`src/rtl/timer_irq_ctrl.sv`:
```
`default_nettype none
// ============================================================================
// Module      : timer_irq_ctrl
// Description : Interrupt aggregator for the timer / watchdog event sources.
//               Latches single-cycle event pulses into pending bits, applies
//               per-source enables, tracks sticky overflows, counts irq
//               rising edges and drives one registered level interrupt.
//               Bus register window at BASE_ADDR (offsets in addr[7:0]):
//                 0x00 PENDING (R/W1C)  0x04 ENABLE (R/W)  0x08 STATUS (R)
//                 0x0C OVERFLOW (R/W1C) 0x10 IRQ_CNT (R, 16-bit)
//               Optional macro IRQ_EVCNT_EN adds 8-bit saturating per-source
//               event counters at 0x20 + 4*i, cleared by a hit read.
// Ports       : clk    bus clock
//               rst_n  synchronous active-low reset
//               addr   bus address          wdata  bus write data
//               we     write strobe         re     read strobe
//               rdata  registered read data
//               evt    event pulses (N_SRC bits, synchronous to clk)
//               irq    registered level interrupt request
// Revision    : 1.0 - initial release
// ============================================================================
module timer_irq_ctrl #(
    parameter int          N_SRC     = 8,
    parameter logic [31:0] BASE_ADDR = 32'h0000_0100
) (
    input  logic             clk,
    input  logic             rst_n,
    input  logic [31:0]      addr,
    input  logic [31:0]      wdata,
    input  logic             we,
    input  logic             re,
    output logic [31:0]      rdata,
    input  logic [N_SRC-1:0] evt,
    output logic             irq
);

    localparam logic [7:0] c_OFF_PENDING  = 8'h00;
    localparam logic [7:0] c_OFF_ENABLE   = 8'h04;
    localparam logic [7:0] c_OFF_STATUS   = 8'h08;
    localparam logic [7:0] c_OFF_OVERFLOW = 8'h0C;
    localparam logic [7:0] c_OFF_IRQ_CNT  = 8'h10;

    logic             w_hit;
    logic [7:0]       w_off;
    logic             w_rd;
    logic             w_wr_pend;
    logic             w_wr_en;
    logic             w_wr_ovf;
    logic [N_SRC-1:0] w_pend_clr;
    logic [N_SRC-1:0] w_ovf_clr;
    logic [N_SRC-1:0] w_ovf_set;
    logic [N_SRC-1:0] w_pend_next;
    logic [N_SRC-1:0] w_ovf_next;
    logic             w_irq_next;
    logic [31:0]      w_rd_mux;
    logic             w_unused;

    logic [N_SRC-1:0] r_pend;
    logic [N_SRC-1:0] r_enable;
    logic [N_SRC-1:0] r_ovf;
    logic             r_irq;
    logic [15:0]      r_irq_cnt;
    logic [31:0]      r_rdata;

    assign w_hit     = (addr[31:8] == BASE_ADDR[31:8]);
    assign w_off     = addr[7:0];
    assign w_rd      = re & w_hit;
    assign w_wr_pend = we & w_hit & (w_off == c_OFF_PENDING);
    assign w_wr_en   = we & w_hit & (w_off == c_OFF_ENABLE);
    assign w_wr_ovf  = we & w_hit & (w_off == c_OFF_OVERFLOW);

    // Upper wdata bits beyond N_SRC are intentionally ignored.
    assign w_unused  = ^wdata;

    assign w_pend_clr  = w_wr_pend ? wdata[N_SRC-1:0] : '0;
    assign w_ovf_clr   = w_wr_ovf  ? wdata[N_SRC-1:0] : '0;

    // A new event always wins over a same-cycle W1C.
    assign w_pend_next = (r_pend & ~w_pend_clr) | evt;

    // An event landing on an already pending bit is an overflow, unless the
    // software is clearing that bit in the very same cycle (then the event
    // simply re-arms it and nothing was lost).
    assign w_ovf_set   = evt & r_pend & ~w_pend_clr;
    assign w_ovf_next  = (r_ovf & ~w_ovf_clr) | w_ovf_set;

    assign w_irq_next  = |(r_pend & r_enable);

`ifdef IRQ_EVCNT_EN
    logic [N_SRC-1:0]      w_evcnt_sel;
    logic [N_SRC-1:0][7:0] w_evcnt_val;
    logic                  w_evcnt_hit;
    logic [7:0]            w_evcnt_rd;

    genvar gi;
    generate
        for (gi = 0; gi < N_SRC; gi++) begin : g_evcnt
            logic [7:0] r_cnt;

            assign w_evcnt_sel[gi] = (w_off == 8'(32'h20 + 4 * gi));
            assign w_evcnt_val[gi] = r_cnt;

            // Read-to-clear; an event coinciding with the clearing read is
            // counted so it is not lost.
            always_ff @(posedge clk) begin
                if (!rst_n) begin
                    r_cnt <= 8'd0;
                end else if (w_rd && w_evcnt_sel[gi]) begin
                    r_cnt <= evt[gi] ? 8'd1 : 8'd0;
                end else if (evt[gi] && (r_cnt != 8'hFF)) begin
                    r_cnt <= r_cnt + 8'd1;
                end
            end
        end
    endgenerate

    assign w_evcnt_hit = |w_evcnt_sel;

    always_comb begin
        w_evcnt_rd = 8'd0;
        for (int i = 0; i < N_SRC; i++) begin
            if (w_evcnt_sel[i]) begin
                w_evcnt_rd = w_evcnt_val[i];
            end
        end
    end
`endif

    // Read mux samples the current (pre-update) register contents.
    always_comb begin
        w_rd_mux = 32'd0;
        case (w_off)
            c_OFF_PENDING:  w_rd_mux[N_SRC-1:0] = r_pend;
            c_OFF_ENABLE:   w_rd_mux[N_SRC-1:0] = r_enable;
            c_OFF_STATUS:   w_rd_mux[N_SRC-1:0] = r_pend & r_enable;
            c_OFF_OVERFLOW: w_rd_mux[N_SRC-1:0] = r_ovf;
            c_OFF_IRQ_CNT:  w_rd_mux[15:0]      = r_irq_cnt;
            default: begin
`ifdef IRQ_EVCNT_EN
                if (w_evcnt_hit) begin
                    w_rd_mux[7:0] = w_evcnt_rd;
                end
`endif
            end
        endcase
    end

    always_ff @(posedge clk) begin
        if (!rst_n) begin
            r_pend    <= '0;
            r_enable  <= '0;
            r_ovf     <= '0;
            r_irq     <= 1'b0;
            r_irq_cnt <= 16'd0;
            r_rdata   <= 32'd0;
        end else begin
            r_pend <= w_pend_next;
            r_ovf  <= w_ovf_next;
            r_irq  <= w_irq_next;
            if (w_wr_en) begin
                r_enable <= wdata[N_SRC-1:0];
            end
            if (w_irq_next && !r_irq) begin
                r_irq_cnt <= r_irq_cnt + 16'd1;
            end
            if (w_rd) begin
                r_rdata <= w_rd_mux;
            end
        end
    end

    assign rdata = r_rdata;
    assign irq   = r_irq;

endmodule
`default_nettype wire

```
`config.mk`:
```
export PLATFORM = ihp-sg13g2
export DESIGN_NAME = timer_irq_ctrl
export DESIGN_NICKNAME = d
export VERILOG_FILES = /design/src/rtl/timer_irq_ctrl.sv
export SDC_FILE = /design/constraint.sdc
export NUM_CORES = 1
export LEC_CHECK = 0
export BUFFER_PORTS_ARGS = -buffer_cell sg13g2_buf_2
export CORE_MARGIN = 20
export CORE_UTILIZATION = 50
export DETAILED_ROUTE_END_ITERATION = 10
export GPL_ROUTABILITY_DRIVEN = 0
export HOLD_SLACK_MARGIN = 0.05
export PLACE_DENSITY = 0.77
export SYNTH_ARGS = -nofsm -noshare
export SYNTH_HDL_FRONTEND = slang
export SYNTH_SLANG_ARGS = --single-unit
```
`constraint.sdc`:
```
create_clock -name clk -period 2.1 [get_ports clk]
set_clock_uncertainty 0.1 [all_clocks]
set_input_delay 0.105 -clock clk [delete_from_list [all_inputs] [get_ports clk]]
set_output_delay 0.105 -clock clk [all_outputs]
set_load 0.01 [all_outputs]
```
`ihp-sg13g2_excerpts/config.mk`:
```
# Excerpt of ihp-sg13g2/config.mk
# The design's config.mk overrides what is set with ?=.
export DONT_USE_CELLS += \
sg13g2_lgcp_1 \
sg13g2_sighold \
sg13g2_slgcp_1 \
sg13g2_dfrbp_2
export MIN_ROUTING_LAYER    ?= Metal2
export MAX_ROUTING_LAYER    ?= Metal5
```
`ihp-sg13g2_excerpts/tech.lef`:
```
# Excerpt of ihp-sg13g2/lef/sg13g2_tech.lef
LAYER Metal2
  TYPE ROUTING ;
  DIRECTION VERTICAL ;
  PITCH 0.48 ;
  WIDTH 0.20 ;
END Metal2
LAYER Metal3
  TYPE ROUTING ;
  DIRECTION HORIZONTAL ;
  PITCH 0.42 ;
  WIDTH 0.20 ;
END Metal3
LAYER Metal4
  TYPE ROUTING ;
  DIRECTION VERTICAL ;
  PITCH 0.48 ;
  WIDTH 0.20 ;
END Metal4
LAYER Metal5
  TYPE ROUTING ;
  DIRECTION HORIZONTAL ;
  PITCH 0.42 ;
  WIDTH 0.20 ;
END Metal5
# Excerpt of ihp-sg13g2/lef/sg13g2_stdcell.lef
SITE CoreSite
  CLASS CORE ;
  SIZE 0.48 BY 3.78 ;
END CoreSite
```
`ihp-sg13g2_excerpts/setRC.tcl`:
```
# Excerpt of ihp-sg13g2/setRC.tcl
# Resistance in kohm and capacitance in pF, per um of wire. Final timing uses extracted values instead.
set_layer_rc -layer Metal2 -resistance 2.53519E-03 -capacitance 1.69121E-04
set_layer_rc -layer Metal3 -resistance 1.54329E-03 -capacitance 1.82832E-04
set_layer_rc -layer Metal4 -resistance 6.31424E-04 -capacitance 1.66454E-04
set_layer_rc -layer Metal5 -resistance 6.84051E-04 -capacitance 8.57431E-05
set_wire_rc -signal -resistance 2.07259E-03 -capacitance 1.73072E-04
set_wire_rc -clock -resistance 2.48603E-03 -capacitance 1.44812E-04
```
`ihp-sg13g2_excerpts/cells.lib`:
```
/* Excerpt of the cell library that the flow read, with its values unchanged. Cells: for some kinds
   of gate, the type with the most instances after synthesis (run 1). It also covers part of the
   worst setup path after synthesis (run 1). Delay tables are given for some arcs of that path.
   Everything else is left out. */
/* ihp-sg13g2/lib/sg13g2_stdcell_typ_1p20V_25C.lib */
library (sg13g2_stdcell_typ_1p20V_25C) {
  delay_model : table_lookup;
  capacitive_load_unit (1,pf);
  leakage_power_unit : "1pW";
  time_unit : "1ns";
  voltage_unit : "1V";
  nom_temperature : 25;
  nom_voltage : 1.2;
  operating_conditions (sg13g2_stdcell_typ_1p20V_25C) {
    process : 1;
    temperature : 25;
    voltage : 1.2;
  }
  lu_table_template (TIMING_DELAY_7x7ds1) {
    variable_1 : input_net_transition;
    variable_2 : total_output_net_capacitance;
  }
  cell (sg13g2_a21oi_1) {
    area : 9.072;
    cell_leakage_power : 114.477;
    pin (Y) {
      direction : "output";
      function : "!((A1*A2)+B1)";
      timing () {
        related_pin : "A2";
        timing_sense : negative_unate;
        timing_type : combinational;
        cell_fall (TIMING_DELAY_7x7ds1) {
          index_1 ("0.0186, 0.0966, 0.174, 0.3294, 0.6408, 1.263, 2.5074");
          index_2 ("0.001, 0.0234, 0.039, 0.0648, 0.108, 0.18, 0.3");
          values ( \
            "0.0437264, 0.138243, 0.202253, 0.307777, 0.484323, 0.777835, 1.26719", \
            "0.0725252, 0.175583, 0.240124, 0.345771, 0.522307, 0.816419, 1.30523", \
            "0.0914559, 0.207923, 0.275062, 0.381905, 0.558629, 0.85247, 1.34211", \
            "0.117786, 0.261257, 0.336195, 0.449849, 0.629933, 0.924408, 1.41415", \
            "0.153592, 0.344823, 0.436272, 0.566693, 0.762833, 1.06775, 1.55973", \
            "0.200996, 0.46861, 0.587389, 0.752247, 0.983912, 1.32493, 1.84301", \
            "0.265774, 0.637842, 0.805929, 1.027, 1.32473, 1.73945, 2.33171" \
          );
        }
      }
    }
    pin (A1) {
      direction : "input";
      capacitance : 0.00301392;
    }
    pin (A2) {
      direction : "input";
      capacitance : 0.00304949;
    }
    pin (B1) {
      direction : "input";
      capacitance : 0.00287829;
    }
  }
  cell (sg13g2_buf_1) {
    area : 7.2576;
    cell_leakage_power : 110.317;
    pin (X) {
      direction : "output";
      function : "A";
    }
    pin (A) {
      direction : "input";
      capacitance : 0.00226339;
    }
  }
  cell (sg13g2_dfrbpq_1) {
    area : 48.9888;
    cell_leakage_power : 510.516;
    pin (Q) {
      direction : "output";
      function : "IQ";
    }
    pin (CLK) {
      direction : "input";
      capacitance : 0.00276968;
    }
    pin (D) {
      direction : "input";
      capacitance : 0.00141962;
    }
    pin (RESET_B) {
      direction : "input";
      capacitance : 0.00508666;
    }
    ff (IQ,IQN) {
      clear : "RESET_B'";
      clocked_on : "CLK";
      next_state : "D";
    }
  }
  cell (sg13g2_nand2_1) {
    area : 7.2576;
    cell_leakage_power : 81.2456;
    pin (Y) {
      direction : "output";
      function : "!(A*B)";
    }
    pin (A) {
      direction : "input";
      capacitance : 0.00288593;
    }
    pin (B) {
      direction : "input";
      capacitance : 0.00297812;
    }
  }
  cell (sg13g2_nand4_1) {
    area : 10.8864;
    pin (Y) {
      direction : "output";
      function : "!(A*B*C*D)";
      timing () {
        related_pin : "D";
        timing_sense : negative_unate;
        timing_type : combinational;
        cell_fall (TIMING_DELAY_7x7ds1) {
          index_1 ("0.0186, 0.0966, 0.174, 0.3294, 0.6408, 1.263, 2.5074");
          index_2 ("0.001, 0.0234, 0.039, 0.0648, 0.108, 0.18, 0.3");
          values ( \
            "0.0829563, 0.26089, 0.383439, 0.585524, 0.924268, 1.4886, 2.429", \
            "0.108794, 0.289985, 0.412895, 0.615797, 0.954387, 1.51909, 2.45905", \
            "0.1265, 0.313436, 0.436884, 0.639755, 0.978807, 1.54337, 2.48389", \
            "0.15249, 0.354015, 0.480567, 0.684932, 1.02435, 1.58912, 2.53059", \
            "0.187634, 0.422377, 0.557601, 0.77073, 1.11463, 1.68012, 2.62139", \
            "0.228723, 0.531543, 0.685669, 0.918641, 1.28188, 1.86062, 2.80524", \
            "0.284925, 0.693449, 0.885356, 1.15815, 1.56272, 2.18255, 3.1595" \
          );
        }
      }
    }
    pin (A) {
      direction : "input";
      capacitance : 0.00287103;
    }
    pin (B) {
      direction : "input";
      capacitance : 0.00301034;
    }
    pin (C) {
      direction : "input";
      capacitance : 0.00302907;
    }
    pin (D) {
      direction : "input";
      capacitance : 0.00299934;
    }
  }
  cell (sg13g2_nor4_2) {
    area : 21.7728;
    pin (Y) {
      direction : "output";
      function : "!(A+B+C+D)";
      timing () {
        related_pin : "C";
        timing_sense : negative_unate;
        timing_type : combinational;
        cell_rise (TIMING_DELAY_7x7ds1) {
          index_1 ("0.0186, 0.0966, 0.174, 0.3294, 0.6408, 1.263, 2.5074");
          index_2 ("0.001, 0.0468, 0.078, 0.1296, 0.216, 0.36, 0.6");
          values ( \
            "0.0914896, 0.366506, 0.550948, 0.855455, 1.36546, 2.2153, 3.6316", \
            "0.115165, 0.392629, 0.577629, 0.883228, 1.39341, 2.24354, 3.6603", \
            "0.13108, 0.416917, 0.602156, 0.908036, 1.41844, 2.26848, 3.6865", \
            "0.153907, 0.466131, 0.653109, 0.959166, 1.47017, 2.32141, 3.73868", \
            "0.184139, 0.555214, 0.753106, 1.06475, 1.57717, 2.42881, 3.84633", \
            "0.230443, 0.693614, 0.92144, 1.25852, 1.78741, 2.64101, 4.05772", \
            "0.308915, 0.898428, 1.17894, 1.57503, 2.16212, 3.05847, 4.48963" \
          );
        }
      }
    }
    pin (A) {
      direction : "input";
      capacitance : 0.00575888;
    }
    pin (B) {
      direction : "input";
      capacitance : 0.00571716;
    }
    pin (C) {
      direction : "input";
      capacitance : 0.00567206;
    }
    pin (D) {
      direction : "input";
      capacitance : 0.00553397;
    }
  }
}
```
==> Use of the excerpt's cells after synthesis (run 1) <==
{ "synth_cell_usage": {"columns": ["cell", "n", "area_um2"], "rows": [
  ["dfrbpq_1", 57, 2792.4],
  ["a21oi_1", 42, 381.0],
  ["nand2_1", 30, 217.7],
  ["buf_1", 28, 203.2],
  ["nor4_2", 4, 87.1],
  ["nand4_1", 4, 43.5],
  ["other types (23)", 213, 2067.7],
  ["total", 378, 5792.6]
]} }

==> Slew, load and delay along the worst setup path after synthesis (run 1) <==
Ideal clock, no wire load.
{ "synth_path_start": {"path_type": "input to register", "port_arrival_ns": 0.1050} }
{ "synth_path_arcs": {"columns": ["cell", "arc", "edge_in_out", "input_slew_ns", "load_pF", "arc_delay_ns", "out_arrival_ns"], "rows": [
  ["or4_1", "A->X", "fall->fall", 0.0000, 0.0036, 0.1900, 0.2950],
  ["buf_4", "A->X", "fall->fall", 0.0438, 0.0227, 0.0897, 0.3846],
  ["nor4_2", "C->Y", "fall->rise", 0.0329, 0.0304, 0.2729, 0.6575],
  ["nand4_1", "D->Y", "rise->fall", 0.3114, 0.0036, 0.1722, 0.8297],
  ["buf_4", "A->X", "fall->fall", 0.0963, 0.0232, 0.1154, 0.9451],
  ["a22oi_1", "B1->Y", "fall->rise", 0.0349, 0.0031, 0.0759, 1.0210],
  ["a21oi_1", "A2->Y", "rise->fall", 0.0685, 0.0014, 0.0641, 1.0850]
]} }
{ "synth_capture": {"arrival_ns": 1.0850, "required_time_ns": 1.8740, "path_slack_ns": 0.7890} }

==> results.json, run 1 <==
{
  "top_layer": "Metal4",
  "fp-row-count": 27,
  "ys_warn_count": 1,
  "start_util_pct": 53.0,
  "routed-wl-metal4_um": 520,
  "postPlaceCellArea_um2": 6810,
  "cp-end-kind": "flop",
  "metal3_wirelength_mm": 5.77,
  "fill_cells": 532,
  "drc_errors": 0,
  "leakagePower_nw": 252,
  "hp-class": "in2reg",
  "rsz0062_at_grt": "no",
  "cp_cell_sequence": "a22oi_1 -> and4_1 -> buf_1 -> nor4_1 -> nand3_1 -> a21oi_1",
  "period_share_pct": 67.0,
  "final_antenna_net_count": 0,
  "overflow": 0,
  "grt_usage_pct": 8.09,
  "slew_headroom_pct": 80.8,
  "tightest_slew_ns": 0.482,
  "syn_avg_cell_area_um2": 15.3,
  "antenna_found_initial": 0,
  "startpoint_type": "flop",
  "required_ns": 2.19,
  "crit_fanout": 7,
  "yosys.area.top_type_share_pct": 48.2,
  "hold_violations": 0,
  "avgViaCountPerCell": 5.58,
  "worstSkewPairLatency_ns": 0.33,
  "powerDensity_nw_per_um2": 338,
  "fmax_mhz": 711,
  "cp.arrival_ns": 1.50,
  "cts-root-buf": "buf_4",
  "outcome": "complete, but fails checks",
  "vias": 3066,
  "fin_setup_tns_ns": 0,
  "violations": "max-fanout violations",
  "synth_cell_types": 29,
  "area_growth_pct": 30.6,
  "cts_tree": "done",
  "cts_made_buffers": 17,
  "io_pins": 109,
  "cap_violations": 0,
  "wl_per_cell_um": 23.1,
  "internal_power_mw": 2.15,
  "grt_pass1_vias": 3097,
  "final_max_slew_viol_count": 0,
  "htreeDepth": 4,
  "tapCellCount": 0,
  "setup_viol": 0,
  "synth_seq_cells": 57,
  "drive_gt1_share_pct": 16.2,
  "grt_max_degree": 17,
  "first_iter_violations": 144,
  "seqPwrFrac_pct": 59.1,
  "dp_hpwl_mm": 9.64,
  "synth.area.top_cells": "dfrbpq_1 (48%), a21oi_1 (6.6%), nand2_1 (3.8%)",
  "die-width_um": 148,
  "clockBufferDepth": 2,
  "grt_pass1_wl_mm": 19.6,
  "synth_area_leader_cell": "dfrbpq_1",
  "cts.sink_count": 57,
  "clockPowerShare_pct": 35.5,
  "crit_type": "reg2reg",
  "synthesis.instances": 378,
  "die_area_um2": 21800,
  "p_sw_share_pct": 16.1,
  "synth_area_um2": 5790,
  "seq_area_frac_synth_pct": 48.2,
  "clk_pin_slew_ns": 0.03,
  "nNetsFinal": 620,
  "wirelength_metal2_mm": 6.42,
  "drv_fanout": 1,
  "coreArea_um2": 10900,
  "crit_family": "simple AND/OR/NAND/NOR gates",
  "drt_pass1_iterations": 4,
  "n_antenna_cell": 0,
  "stdcell_area_um2": 7570,
  "portBuffers": 68,
  "cp_slowest_cell": "nor4_1",
  "die_h_um": 148,
  "finalWirelength_mm": 12.7,
  "p_switching_uw": 414,
  "pwr-share-comb_pct": 5.4,
  "worst_path_largest_cell_delay_ns": 0.25,
  "post-route-min-period_ns": 1.41,
  "peakVddDrop_mv": 4.19,
  "critPathBufInv": 1
}
[cells in the final DEF, fill, tap and decap left out, types with 8 or more instances in the layout]
cell type / count
and2_1: 13
o21ai_1: 19
dlygate4sd3_1: 20
nand2b_1: 24
inv_1: 30
nor2b_1: 8
dfrbpq_1: 57
buf_2: 68
nand3_1: 12
buf_1: 25
xnor2_1: 10
nor3_1: 11
tielo: 16
nand2_1: 30
a21oi_1: 42
and4_1: 14
buf_8: 16
nor4_1: 12
a22oi_1: 20
nor2_1: 23
tiehi: 57
[stage by stage]
stage / cells / setup slack (ns) / power (mW) / utilization, % / hold WS (ns)
finish: 549 / 0.693 / 2.56 / 69.3 / 0.102
global route: 549 / 0.577 / 2.64 / 69.3 / 0.117
CTS: 549 / 0.694 / 2.58 / 69.3 / 0.0884
detailed placement: 505 / 0.425 / 1.64 / 62.3 / 0.191
global placement: 505 / 0.469 / 1.63 / 62.3 / 0.187
floorplan: 449 / 0.789 / 1.59 / - / 0.115
[area by class of cell]
cell class | instances | area (um^2) | area share [%]
flip-flops and latches | 57 | 2790 | 36.9
multi-input cells | 259 | 2570 | 33.9
repair buffers | 113 | 1120 | 14.9
tie cells | 73 | 530 | 7.00
clock buffers | 17 | 392 | 5.18
inverters | 23 | 125 | 1.65
clock inverters | 7 | 38.1 | 0.503
[tightest hold or removal path: stages]
cell	delay, ns
buf_2	0.06
nor4_2	0.05
and4_1	0.16
nand2_1	0.06
a21oi_1	0.05
[layer usage]
layer / GRT usage [%] / vias to the layer above
Metal3: 13.0 / 87
Metal5: 0 / -
Metal1: - / 1608
Metal4: 0 / 0
Metal2: 20.2 / 1371
[worst paths after layout]
kind                               start                         to  slack (ns)  depth (start not counted)
hold / removal                  addr[12]   r_enable[3]$_SDFFE_PN0P_        0.10                          5
setup reg to reg    r_pend[1]$_SDFF_PN0_  r_irq_cnt[8]$_SDFFE_PN0P_        0.69                          6
setup / recovery    r_pend[1]$_SDFF_PN0_  r_irq_cnt[8]$_SDFFE_PN0P_        0.69                          6
hold reg to reg   rdata[12]$_SDFFE_PN0P_     rdata[12]$_SDFFE_PN0P_        0.20                          2
[cell usage after synthesis (all sizes together)]
cell     n
nand2   30
or4      3
a21oi   42
or3      2
and2    13
inv     23
nor2b    8
nor2    23
nor4    16
a21o     2
nand3b   1
and3     1
a22oi   20
nand3   12
o21ai   19
nand2b  24
tielo    1
xnor2   10
and4    14
nand4    4
tiehi    1
nor3    11
buf     37
dfrbpq  57
mux2     3
or2      1
[power by group through the flow]
stage	clock network, mW	registers, mW	logic (mW)
6_report	0.910	1.51	0.138
5_1_grt	0.975	1.51	0.152
3_5_place_dp	0	1.53	0.109
2_1_floorplan	0	1.52	0.0670
4_1_cts	0.930	1.51	0.132
3_3_place_gp	0	1.53	0.105
[registers in the layout, indices dropped and copies added (netlist names)]
register,flops
r_ovf,8
r_pend,8
r_enable,8
r_irq_cnt,16
rdata,16
irq,1
[kinds of logic after synthesis]
kind of cell | after synthesis | share of synthesized area [%]
muxes | 3 | 0.940
AOI/OAI and AO/OA | 83 | 13.7
other | 2 | 0.251
xor gates and xnor gates | 10 | 2.51
and+or+nand+nor | 163 | 27.1
DFF | 57 | 48.2
buffers and inverters | 60 | 7.27
[what timing repair did]
action                                 CTS  global route
endpoints found under the hold margin   29             0
hold buffers                            20             0
setup buffers                            0             0
gates resized for setup                  0             0
No activity file was read; power rests on OpenSTA's default activity.
==> run 2: changes to the inputs <==
--- a/config.mk
+++ b/config.mk
@@ -5,9 +5,10 @@
 export SDC_FILE = /design/constraint.sdc
 export NUM_CORES = 1
 export LEC_CHECK = 0
+export ABC_AREA = 1
 export BUFFER_PORTS_ARGS = -buffer_cell sg13g2_buf_2
 export CORE_MARGIN = 20
-export CORE_UTILIZATION = 50
+export CORE_UTILIZATION = 47
 export DETAILED_ROUTE_END_ITERATION = 10
 export GPL_ROUTABILITY_DRIVEN = 0
 export HOLD_SLACK_MARGIN = 0.05
==> constraint.sdc (replaced) <==
create_clock -name clk -period 1.27 [get_ports clk]
set_clock_uncertainty 0.1 [all_clocks]
set_input_delay 0.0635 -clock clk [delete_from_list [all_inputs] [get_ports clk]]
set_output_delay 0.0635 -clock clk [all_outputs]
set_load 0.01 [all_outputs]
==> results.json, run 2 <==
{
  "outcome": "complete, but fails checks",
  "violations": "max-fanout violations, negative setup slack",
  "clockBufferDepth": 2,
  "cts_tree": "done",
  "ff2ff_path_depth": 10,
  "cts_made_buffers": 17,
  "worst_path_largest_cell_delay_ns": 0.19,
  "fp-row-count": 28,
  "first_iter_violations": 249,
  "post-route-min-period_ns": 1.36,
  "final_common_cell": "buf_2",
  "crit_fanout": 3,
  "whs_path_depth": 6,
  "drt_pass1_iterations": 4,
  "synth_seq_cells": 57,
  "ys.flop_type": "dfrbpq_1",
  "syn_avg_cell_area_um2": 14.5,
  "hold_violations": 0,
  "grt_pass1_wl_mm": 20.4,
  "drc_errors": 0,
  "fin_setup_tns_ns": -0.369,
  "metal3_wirelength_mm": 5.46,
  "critPathBufInv": 1,
  "hp-class": "in2reg",
  "required_ns": 1.37,
  "synthTopCellsByCount": "inv_1 (58), dfrbpq_1 (57), a21oi_1 (46), nor2_1 (41), o21ai_1 (33)",
  "powerDensity_nw_per_um2": 521,
  "coreArea_um2": 11600,
  "grt_usage_pct": 8.28,
  "wirelength_metal2_mm": 7.21,
  "r2r_start": "r_irq_cnt[5]$_SDFFE_PN0P_",
  "avgViaCountPerCell": 5.41,
  "stdcell_area_um2": 8060,
  "synth-simple-area-share_pct": 24.1,
  "worstSkewPairLatency_ns": 0.33,
  "fmax_mhz": 734,
  "cp_cell_sequence": "nand2_2 -> nor2_2 -> nand4_1 -> nor3_1 -> nand3_1 -> buf_4 -> nor3_2 -> xor2_1 -> nand2_2 -> a21oi_2",
  "vias": 3317,
  "drv_fanout": 1,
  "hold_start": "addr[4]",
  "cts-root-buf": "buf_4",
  "cp-end-kind": "flop",
  "fin_ws_ns": -0.0918,
  "wl_per_cell_um": 22.2,
  "yosys.area.top_type_share_pct": 48.8,
  "synth_xor_area_share_pct": 0.761,
  "final_max_slew_viol_count": 0,
  "die_area_um2": 22600,
  "area_growth_pct": 41.0,
  "antenna_found_initial": 0,
  "n_antenna_cell": 0,
  "rsz0062_at_grt": "yes",
  "grt_max_degree": 17,
  "final_antenna_net_count": 0,
  "synth.area.top_cells": "dfrbpq_1 (49%), a21oi_1 (7.3%), inv_1 (5.5%)",
  "most-common-layout-cells": "buf_2 (71), inv_1 (63), tiehi (57)",
  "grt_pass1_vias": 3216,
  "setup_viol": 7,
  "drive_gt1_share_pct": 26.1,
  "synth_area_um2": 5720,
  "cap_violations": 0,
  "crit_family": "simple AND/OR/NAND/NOR gates",
  "hold_path_end": "rdata[0]$_SDFFE_PN0P_",
  "startpoint_type": "flop",
  "seq_area_frac_synth_pct": 48.8,
  "cts.sink_count": 57,
  "tightest_slew_ns": 0.229,
  "r2r-end": "r_irq_cnt[14]$_SDFFE_PN0P_",
  "ys_warn_count": 1,
  "die_h_um": 150,
  "io_pins": 109,
  "synth_comb_area_leader": "simple AND/OR/NAND/NOR gates",
  "tapCellCount": 0,
  "cp_slowest_cell": "dfrbpq_2",
  "synth_mux_area_share_pct": 0,
  "peakVddDrop_mv": 6.86,
  "synth_compound_area_share_pct": 16.5,
  "overflow": 0,
  "synth_cell_types": 35,
  "regToRegSetupSlack_ns": -0.09,
  "yosys.cell_count.top_type": "inv_1",
  "routed-wl-metal4_um": 922,
  "synth_area_leader_cell": "dfrbpq_1",
  "finalWirelength_mm": 13.6,
  "postPlaceCellArea_um2": 7050,
  "nNetsFinal": 684,
  "start_util_pct": 49.2,
  "crit_top_cell": "nand2_2",
  "dp_hpwl_mm": 10.5,
  "cp.arrival_ns": 1.47,
  "portBuffers": 68,
  "period_share_pct": 107,
  "die-width_um": 150,
  "synthesis.instances": 394,
  "leakagePower_nw": 275,
  "htreeDepth": 4,
  "crit_type": "reg2reg",
  "slew_headroom_pct": 90.9,
  "clk_pin_slew_ns": 0.03
}
-- run 2: repair_timing --
item | CTS | global route
resized for setup | 4 | 26
hold endpoints to repair | 40 | 0
pin swaps | 4 | 16
setup buffers | 3 | 10
hold buffers | 23 | 0
setup endpoints to repair | 5 | 11
-- run 2: tightest hold or removal path, cell delays in order --
cell and delay, ns:
buf_2 0.07, nor3_2 0.05, nand2_1 0.04, inv_2 0.05
a221oi_1 0.12, a21oi_1 0.07
-- run 2: metal layers --
layer   track usage (%)  share of wire, %
Metal2             21.7                53
Metal3             11.9                40
Metal4            0.831               6.8
Metal5                0                 0
-- run 2: kinds of logic after synthesis --
family | after synthesis
AND/OR/NAND/NOR | 150
AO/OA/AOI/OAI | 95
flip-flops | 57
other | 2
XOR/XNOR | 3
buffers and inverters | 87
-- run 2: cell type report --
type | count | area [um^2]
multi-input combinational | 248 | 2460
tie | 73 | 530
fill | 560 | 3570
clock buffer | 17 | 392
timing repair buffer | 151 | 1500
sequential | 57 | 2810
inverter | 60 | 334
clock inverter | 7 | 38.1
-- run 2: where the power goes --
part           switching, mW  internal (mW)  total [mW]
combinational          0.121          0.106       0.227
clock                  0.529          0.964        1.49
sequential            0.0122           2.47        2.48
total                  0.662           3.54        4.20
-- run 2: metrics by stage --
stage	utilization, %	power, mW	hold WS (ns)	cells	worst slack [ns]
after floorplan	-	2.59	0.0580	465	0.0377
after global placement	60.6	2.67	0.131	555	-0.0126
after detailed placement	60.6	2.67	0.132	555	-0.0521
after CTS	68.0	4.21	0.0555	605	-0.0325
after global routing	69.3	4.34	0.0650	613	-0.144
final	69.3	4.20	0.0708	613	-0.0918
-- run 2: worst max-delay path by stage --
stage	end	from	slack (ns)	cells after the start
final	r_irq_cnt[14]$_SDFFE_PN0P_	r_irq_cnt[5]$_SDFFE_PN0P_	-0.09	10
after global routing	r_irq_cnt[14]$_SDFFE_PN0P_	r_irq_cnt[2]$_SDFFE_PN0P_	-0.14	10
after CTS	r_irq_cnt[14]$_SDFFE_PN0P_	r_irq_cnt[2]$_SDFFE_PN0P_	-0.03	10
after detailed placement	r_irq_cnt[14]$_SDFFE_PN0P_	r_irq_cnt[3]$_SDFFE_PN0P_	-0.05	9
after global placement	r_pend[3]$_SDFF_PN0_	addr[31]	-0.01	11
after floorplan	r_irq_cnt[15]$_SDFFE_PN0P_	r_irq_cnt[3]$_SDFFE_PN0P_	0.04	10
==> run 3: changes to the inputs <==
--- a/config.mk
+++ b/config.mk
@@ -8,11 +8,12 @@
 export ABC_AREA = 1
 export BUFFER_PORTS_ARGS = -buffer_cell sg13g2_buf_2
 export CORE_MARGIN = 20
-export CORE_UTILIZATION = 47
+export CORE_UTILIZATION = 50
 export DETAILED_ROUTE_END_ITERATION = 10
 export GPL_ROUTABILITY_DRIVEN = 0
 export HOLD_SLACK_MARGIN = 0.05
-export PLACE_DENSITY = 0.77
+export PLACE_DENSITY = 0.78
+export SKIP_CTS_REPAIR_TIMING = 1
 export SYNTH_ARGS = -nofsm -noshare
 export SYNTH_HDL_FRONTEND = slang
 export SYNTH_SLANG_ARGS = --single-unit
==> constraint.sdc (replaced) <==
create_clock -name clk -period 1.4 [get_ports clk]
set_clock_uncertainty 0.1 [all_clocks]
set_input_delay 0.07 -clock clk [delete_from_list [all_inputs] [get_ports clk]]
set_output_delay 0.07 -clock clk [all_outputs]
set_load 0.01 [all_outputs]
==> results.json, run 3 (synthesized netlist as in run 2, its figures left out) <==
{
  "outcome": "complete, but fails checks",
  "violations": "max-fanout violations",
  "stdcell_area_um2": 7770,
  "clockPowerShare_pct": 35.5,
  "io_pins": 109,
  "grt_pass1_vias": 3016,
  "clockBufferDepth": 2,
  "postPlaceCellArea_um2": 6920,
  "final_common_cell": "buf_2",
  "htreeDepth": 4,
  "grt_max_degree": 17,
  "worstSkewPairLatency_ns": 0.33,
  "coreArea_um2": 10900,
  "dp_slack_ns": 0.0574,
  "required_ns": 1.51,
  "die-width_um": 147,
  "startpoint_type": "flop",
  "cts.sink_count": 57,
  "ff2ff_path_depth": 11,
  "cap_violations": 0,
  "hp-class": "in2reg",
  "peakVddDrop_mv": 5.90,
  "die_h_um": 147,
  "start_util_pct": 52.6,
  "pwr-share-comb_pct": 5.4,
  "drive_gt1_share_pct": 23.0,
  "overflow": 0,
  "final_antenna_net_count": 0,
  "setup_viol": 0,
  "most-common-layout-cells": "buf_2 (71), inv_1 (64), tiehi (57)",
  "internal_power_mw": 3.21,
  "fmax_mhz": 751,
  "rsz0062_at_grt": "yes",
  "cp_cell_sequence": "nand2_2 -> nand2_2 -> a221oi_1 -> nand2_2 -> nand2_2 -> nor2_2 -> nand2_2 -> nor3_2 -> nand2_2 -> nor3_1 -> nor3_2",
  "crit_fanout": 5,
  "clk_pin_slew_ns": 0.03,
  "fp-row-count": 27,
  "portBuffers": 68,
  "drc_errors": 0,
  "wl_per_cell_um": 21.4,
  "slew_headroom_pct": 88.7,
  "leakagePower_nw": 244,
  "p_switching_uw": 595,
  "powerDensity_nw_per_um2": 489,
  "final_max_slew_viol_count": 0,
  "cts_made_buffers": 17,
  "tapCellCount": 0,
  "cts-root-buf": "buf_4",
  "die_area_um2": 21600,
  "n_antenna_cell": 0,
  "cp.arrival_ns": 1.45,
  "area_growth_pct": 35.8,
  "post-route-min-period_ns": 1.33,
  "seqPwrFrac_pct": 59.1,
  "fill_cells": 504,
  "finalWirelength_mm": 12.7,
  "cp_slowest_cell": "dfrbpq_1",
  "first_iter_violations": 192,
  "fin_ws_ns": 0.0676,
  "tightest_slew_ns": 0.282,
  "crit_top_cell": "nand2_2",
  "grt_pass1_wl_mm": 19.3,
  "layout.cells.non_filler": 592,
  "cts_tree": "done",
  "vias": 3063,
  "finalCoreUtilization_pct": 71.4,
  "dp_hpwl_mm": 10.1,
  "whs_path_depth": 6,
  "p_sw_share_pct": 15.6,
  "drv_fanout": 1,
  "fin_setup_tns_ns": 0,
  "crit_type": "reg2reg",
  "hold_violations": 0,
  "antenna_found_initial": 0,
  "worst_path_largest_cell_delay_ns": 0.19,
  "avgViaCountPerCell": 5.17,
  "period_share_pct": 95.2,
  "grt_usage_pct": 8.08,
  "cp-end-kind": "flop",
  "nNetsFinal": 663,
  "dp_cells": 542,
  "drt_pass1_iterations": 4
}
## run 3: cell count changes in the layout (fill, tap and decap cells not counted), moves of 3 or more
cell	change
buf_1	-17
nor3_1	+6
nor3_2	-6
a21oi_1	+5
a21oi_2	-5
buf_4	-3
buf_8	-3
dfrbpq_1	+3
dfrbpq_2	-3
## run 3: path summary, 6_finish.rpt
check	slack, ns	end	start
worst max-delay path	0.07	r_irq_cnt[11]$_SDFFE_PN0P_	r_pend[5]$_SDFF_PN0_
worst min-delay path	0.03	rdata[2]$_SDFFE_PN0P_	addr[20]
worst max register to register	0.07	r_irq_cnt[11]$_SDFFE_PN0P_	r_pend[5]$_SDFF_PN0_
worst min register to register	0.19	rdata[12]$_SDFFE_PN0P_	rdata[12]$_SDFFE_PN0P_
## run 3: layout make-up
class | count | area, um^2 | area share [%]
Sequential cell | 57 | 2800 | 36.1
Multi-Input combinational cell | 248 | 2380 | 30.6
Timing Repair Buffer | 130 | 1300 | 16.7
Tie cell | 73 | 530 | 6.82
Clock buffer | 17 | 392 | 5.05
Inverter | 60 | 332 | 4.27
Clock inverter | 7 | 38.1 | 0.491
## run 3: critical path, delay by kind of cell (launching register included)
kind / cells / cell delay [ns]
and+or+nand+nor: 10 / 0.84
AOI/OAI and AO/OA: 1 / 0.07
DFF: 1 / 0.19
## run 3: power by group through the flow
stage          sequential (mW)  clock (mW)  combinational [mW]
2_1_floorplan             2.27           0              0.0809
3_3_place_gp              2.27           0               0.152
3_5_place_dp              2.27           0               0.158
4_1_cts                   2.24        1.37               0.158
5_1_grt                   2.25        1.43               0.229
6_report                  2.25        1.35               0.204
## run 3: stage by stage
stage / total power [mW] / hold WS [ns]
2_1_floorplan: 2.35 / 0.0645
3_3_place_gp: 2.42 / 0.135
3_5_place_dp: 2.42 / 0.138
4_1_cts: 3.77 / -0.210
5_1_grt: 3.91 / 0.0554
6_report: 3.80 / 0.0266
## run 3: metal layers
layer,up-vias,track usage [%],routed length (um)
Metal1,1658,-,-
Metal2,1328,21.4,6890
Metal3,74,12.0,5270
Metal4,3,0,458
Metal5,-,0,33
